===== src/rtl/fifo_burst_reader.sv =====
// fifo_burst_reader
//   Read-side consumer for an async FIFO, living entirely in the rclk domain.
//   After a start pulse it pops BURST_LENGTH words. It waits READ_PERIOD idle
//   cycles after each pop and stalls while the FIFO is empty. Every popped word
//   is compared against an incrementing pattern that begins at seed.
//
// Ports
//   rclk, rrst_n        read clock, asynchronous active-low reset
//   start, abort        1-cycle control pulses (abort has priority)
//   seed                first expected word, captured on an accepted start
//   rempty, rdata       FIFO status and head-of-queue data
//   rinc                FIFO pop strobe
//   out_data, out_valid registered copy of the popped word, valid for 1 cycle
//   busy, done          burst in progress / burst completed
//   rd_count, err_count words popped / mismatches (saturating) in this burst
//   err_flag            sticky mismatch flag, cleared on start
//   state_dbg           current FSM state, for observation only
//
// Pop handshake: the FIFO offers a word whenever rempty=0 (rdata is valid).
// rinc is the matching "ready". A word transfers on a rising rclk edge when
// rinc=1, and rinc is only ever 1 while rempty=0.
module fifo_burst_reader #(
    parameter int DATASIZE     = 9,
    parameter int BURST_LENGTH = 1024,
    parameter int READ_PERIOD  = 1,
    parameter int CNTW         = 11
) (
    input  logic                rclk,
    input  logic                rrst_n,
    input  logic                start,
    input  logic                abort,
    input  logic [DATASIZE-1:0] seed,
    input  logic                rempty,
    input  logic [DATASIZE-1:0] rdata,
    output logic                rinc,
    output logic [DATASIZE-1:0] out_data,
    output logic                out_valid,
    output logic                busy,
    output logic                done,
    output logic [CNTW-1:0]     rd_count,
    output logic [CNTW-1:0]     err_count,
    output logic                err_flag,
    output logic [1:0]          state_dbg
);

    typedef enum logic [1:0] {
        S_IDLE = 2'd0,
        S_READ = 2'd1,
        S_GAP  = 2'd2,
        S_DONE = 2'd3
    } state_t;

    // The gap counter only has to reach READ_PERIOD-1.
    localparam int GW = (READ_PERIOD > 1) ? $clog2(READ_PERIOD) : 1;
    localparam logic [GW-1:0]       GAP_LAST  = GW'((READ_PERIOD > 0) ? READ_PERIOD - 1 : 0);
    localparam logic [CNTW-1:0]     LAST_WORD = CNTW'(BURST_LENGTH - 1);
    localparam logic [CNTW-1:0]     ERR_MAX   = '1;
    localparam logic [CNTW-1:0]     ONE_C     = 1;
    localparam logic [DATASIZE-1:0] ONE_D     = 1;
    localparam logic [GW-1:0]       ONE_G     = 1;
    localparam bit                  HAS_GAP   = (READ_PERIOD > 0);

    state_t              state, state_nxt;
    logic [DATASIZE-1:0] expected;
    logic [GW-1:0]       gap_cnt;
    logic                pop;
    logic                start_ok;
    logic                last_pop;
    logic                gap_end;

    // A pop needs READ, a non-empty FIFO, and no abort in this same cycle.
    assign pop      = (state == S_READ) && !rempty && !abort;
    assign start_ok = start && !abort && ((state == S_IDLE) || (state == S_DONE));
    assign last_pop = pop && (rd_count == LAST_WORD);
    assign gap_end  = (state == S_GAP) && (gap_cnt == GAP_LAST);

    assign rinc      = pop;
    assign busy      = (state == S_READ) || (state == S_GAP);
    assign done      = (state == S_DONE);
    assign state_dbg = state;

    always_ff @(posedge rclk or negedge rrst_n) begin
        if (!rrst_n) begin
            state <= S_IDLE;
        end else begin
            state <= state_nxt;
        end
    end

    always_comb begin
        state_nxt = state;
        case (state)
            S_IDLE, S_DONE: begin
                if (start_ok) state_nxt = S_READ;
            end
            S_READ: begin
                if (pop) begin
                    if (last_pop)     state_nxt = S_DONE;
                    else if (HAS_GAP) state_nxt = S_GAP;
                    else              state_nxt = S_READ;
                end
            end
            S_GAP: begin
                if (gap_end) state_nxt = S_READ;
            end
            default: state_nxt = S_IDLE;
        endcase
        if (abort) state_nxt = S_IDLE;
    end

    always_ff @(posedge rclk or negedge rrst_n) begin
        if (!rrst_n) begin
            out_data  <= '0;
            out_valid <= 1'b0;
            rd_count  <= '0;
            err_count <= '0;
            err_flag  <= 1'b0;
            expected  <= '0;
            gap_cnt   <= '0;
        end else begin
            out_valid <= pop;
            if (start_ok) begin
                expected  <= seed;
                rd_count  <= '0;
                err_count <= '0;
                err_flag  <= 1'b0;
            end
            if (pop) begin
                out_data <= rdata;
                rd_count <= rd_count + ONE_C;
                expected <= expected + ONE_D;
                if (rdata != expected) begin
                    err_flag <= 1'b1;
                    if (err_count != ERR_MAX) err_count <= err_count + ONE_C;
                end
            end
            // Restart the gap count on every pop so each gap lasts READ_PERIOD cycles.
            if (pop) begin
                gap_cnt <= '0;
            end else if ((state == S_GAP) && !gap_end) begin
                gap_cnt <= gap_cnt + ONE_G;
            end
        end
    end

endmodule

===== config.mk =====
export PLATFORM = ihp-sg13g2
export DESIGN_NAME = fifo_burst_reader
export DESIGN_NICKNAME = d
export VERILOG_FILES = /design/src/rtl/fifo_burst_reader.sv
export SDC_FILE = /design/constraint.sdc
export NUM_CORES = 1
export LEC_CHECK = 0
export BUFFER_PORTS_ARGS = -buffer_cell sg13g2_buf_2
export CAP_MARGIN = 10
export CORE_MARGIN = 30
export CORE_UTILIZATION = 35
export CTS_BUF_LIST = sg13g2_buf_8
export DETAILED_ROUTE_END_ITERATION = 8
export PLACE_DENSITY = 0.63
export SETUP_SLACK_MARGIN = 0.3
export SYNTH_ARGS = -nofsm -noshare
export SYNTH_HDL_FRONTEND = slang
export SYNTH_SLANG_ARGS = --single-unit

===== constraint.sdc =====
create_clock -name rclk -period 1.1 [get_ports rclk]
set_input_delay 0 -clock rclk [delete_from_list [all_inputs] [get_ports rclk]]
set_output_delay 0 -clock rclk [all_outputs]
set_load 0.01 [all_outputs]

==> impl_results.rst <==
.. list-table::
   :header-rows: 1

   * - Metric
     - Value
   * - Result of the run
     - finished clean
   * - Area leader, netlist
     - sg13g2_dfrbpq_1
   * - Main flop type after synthesis
     - sg13g2_dfrbpq_1
   * - Detailed-placement wirelength estimate
     - 8.01 mm
   * - Number of synthesis warnings
     - 1
   * - Most numerous cell types in the synthesized netlist
     - sg13g2_dfrbpq_1 (45), sg13g2_a21oi_1 (22), sg13g2_nand2_1 (21), sg13g2_nor2_1 (21), sg13g2_inv_1 (16)
   * - Netlist Area Pre-Place
     - 4280 um^2
   * - VDD IR max
     - 7770 uV
   * - Worst-case register-to-register setup slack
     - 0.03 ns
   * - Number of diodes
     - 0
   * - Number of setup violations in the final report
     - 0
   * - Number of remaining DRC errors
     - 0
   * - Tightest slew margin relative to the limit
     - 0.910
   * - Register area share after synthesis
     - 0.515
   * - Post-layout nets
     - 424
   * - Well tap count
     - 0
   * - Proportion of layout cells with a drive suffix above 1
     - 0.384
   * - Data arrival time of the critical path
     - 1.11 ns
   * - Count of buffers from port buffering
     - 60
   * - Pin count of the biggest net entering global routing
     - 9
   * - Max-slew violation count
     - 0
   * - Setup repair after global routing missed its margin
     - true
   * - Actual transition at the worst max-transition pin
     - 0.225 ns
   * - Part of the cycle the worst path needs
     - 0.972
   * - Area of placed instances
     - 5200 um^2
   * - Number of global-route vias before repair
     - 2307
   * - Area added between synthesis and finish
     - 45.9%
   * - Width of the die
     - 171 um
   * - Wire length per cell
     - 25.9 um
   * - Number of synthesized register bits
     - 45
   * - Count of nets left with antenna violations after detail routing
     - 0
   * - Static Leak
     - 410 nW
   * - Initial core utilization
     - 0.355
   * - Most area-consuming cells after synthesis
     - sg13g2_dfrbpq_1 (51%), sg13g2_mux2_1 (5.5%), sg13g2_a21oi_1 (4.7%)
   * - Post-synth net total
     - 274
   * - Area of the placeable core
     - 12000 um^2
   * - Post-synthesis average cell area
     - 17.1 um^2
   * - Worst Setup End Kind
     - flop
   * - Pwr dens
     - 716 nW/um^2
   * - Chip height
     - 171 um
   * - Final Hold Viols
     - 0
   * - Clk pin slew, worst setup/hold paths
     - 0.03 ns
   * - H-tree depth
     - 3
   * - Cell chosen for the clock root
     - sg13g2_buf_8
   * - Vias/cell
     - 5.71
   * - Gpl congestion
     - 0.506
   * - Total die area
     - 29100 um^2
   * - Max Clock Skew
     - 0.00600 ns
   * - Number of max-fanout violations in the final report
     - 0
   * - Number of violations reported at the end of detailed-routing iteration 0
     - 114
   * - Total CTS buffers
     - 9
   * - Final Routed Wirelength
     - 10.5 mm
   * - Critical Path Source Type
     - flop
   * - Deepest clock path buffer count
     - 2
   * - Number of sinks on the clock net
     - 45
   * - Worst setup path category
     - flop to flop
   * - Post-layout util
     - 0.518
   * - Num ports
     - 61
   * - Initial antenna violation count
     - 0
   * - Number of instances in the synthesized netlist
     - 251
   * - Detailed-router iteration count before antenna repair
     - 4
   * - Routed via count
     - 2318
   * - Critical path fanouts, max
     - 6
   * - Max Clock Freq
     - 0.935 GHz
   * - GRT overflow
     - 0
   * - First-pass GRT wire length
     - 15.4 mm
   * - Worst min path class
     - input pin to flop
   * - Top cell type's share of synthesized area
     - 0.515
   * - Max-capacitance violation count
     - 0
   * - Most frequently used cell type in the post-synthesis netlist
     - sg13g2_dfrbpq_1
   * - Required time of the critical path
     - 1.14 ns
   * - TritonCTS clock tree
     - done
   * - Number of placement rows
     - 29
   * - Clock latency on the worst-skew pair
     - 0.18 ns
   * - Tmin final
     - 1.07 ns
   * - Netlist cell types
     - 28
   * - GRT Resource Usage Total
     - 0.0478
   * - Post-route design area
     - 6250 um^2
[worst max-delay path: stages (launching register included)]
cell,delay (ns)
sg13g2_dfrbpq_2,0.20
sg13g2_nand4_1,0.19
sg13g2_nor2_2,0.10
sg13g2_nand4_1,0.10
sg13g2_buf_4,0.12
sg13g2_and3_1,0.09
sg13g2_a221oi_1,0.13
[logic make-up after synthesis]
kind of cell,Yosys count,synth area share
xor+xnor,12,0.0407
flops,45,0.515
buf+inv,28,0.0534
compound gates,54,0.129
mux,13,0.0551
simple gates,99,0.207
[routing by layer]
layer,part of all wire,up-vias,routed length [um],track usage
Metal4,0.031,0,328,0
Metal5,0,-,0,0
Metal2,0.50,1040,5260,0.115
Metal3,0.47,53,4930,0.0797
Metal1,-,1225,-,-
[cell type report]
class / instances / area, um^2
clock buffers: 9 / 212
clock inverters: 7 / 38.1
fillers: 685 / 5800
inverters: 17 / 99.8
multi-input cells: 178 / 2040
flip-flops and latches: 45 / 2230
repair buffers: 150 / 1630
[sequential cells by signal, summed over array words and instances, names as in the netlist]
name	cells
expected	9
state_dbg	2
rd_count	11
out_data	9
err_flag	1
out_valid	1
err_count	11
gap_cnt	1
[cells in the final DEF (no fill, tap or decap), types with 10 or more instances in the layout]
cell             synthesis  final
sg13g2_buf_2             4     67
sg13g2_buf_1             3     59
sg13g2_dfrbpq_1         45     32
sg13g2_inv_1            16     22
sg13g2_buf_8             2     22
sg13g2_nor2_1           21     17
sg13g2_nand2_1          21     17
sg13g2_a21oi_2           0     15
sg13g2_o21ai_1          13     13
sg13g2_mux2_1           13     13
sg13g2_dfrbpq_2          0     13
sg13g2_nand4_1          10     10
[stage by stage]
step / TNS (ns) / power [mW] / setup slack [ns] / cells / hold WS, ns
finish: 0 / 4.47 / 0.0306 / 406 / 0.0249
global route: -0.398 / 4.65 / -0.0617 / 406 / 0.0199
global placement: -0.195 / 3.28 / -0.0299 / 351 / 0.145
detailed placement: -0.00599 / 3.30 / -0.00599 / 351 / 0.141
CTS: 0 / 4.44 / 0.0394 / 395 / 0.0137
floorplan: 0 / 2.99 / 0.0517 / 251 / 0.0558
[repair_timing]
| action | CTS | global route |
|---|---|---|
| setup buffers | 27 | 11 |
| endpoints found under the hold margin | 2 | 0 |
| setup endpoints to repair | 43 | 46 |
| gates resized for setup | 36 | 34 |
| pin swaps | 19 | 17 |
| hold buffers | 1 | 0 |
[power breakdown]
group	switching, mW	internal (mW)	total, mW
Sequential	0.0890	2.53	2.62
Combinational	0.378	0.415	0.793
Clock	0.437	0.620	1.06
Total	0.904	3.57	4.47
[path summary, 6_finish.rpt]
kind                                        startpoint                        to  cells past startpoint
worst max-delay path            err_count[1]$_DFF_PN0_    err_count[1]$_DFF_PN0_                      6
worst min-delay path                           seed[1]   expected[1]$_DFFE_PN0P_                      3
worst max register to register  err_count[1]$_DFF_PN0_    err_count[1]$_DFF_PN0_                      6
worst min register to register     gap_cnt$_DFFE_PN0P_       gap_cnt$_DFFE_PN0P_                      2
max in group asynchronous                       rrst_n   expected[6]$_DFFE_PN0P_                      3
min in group asynchronous                       rrst_n  state_dbg[0]$_DFFE_PN0P_                      1
Power figures use the tool's default switching activity.
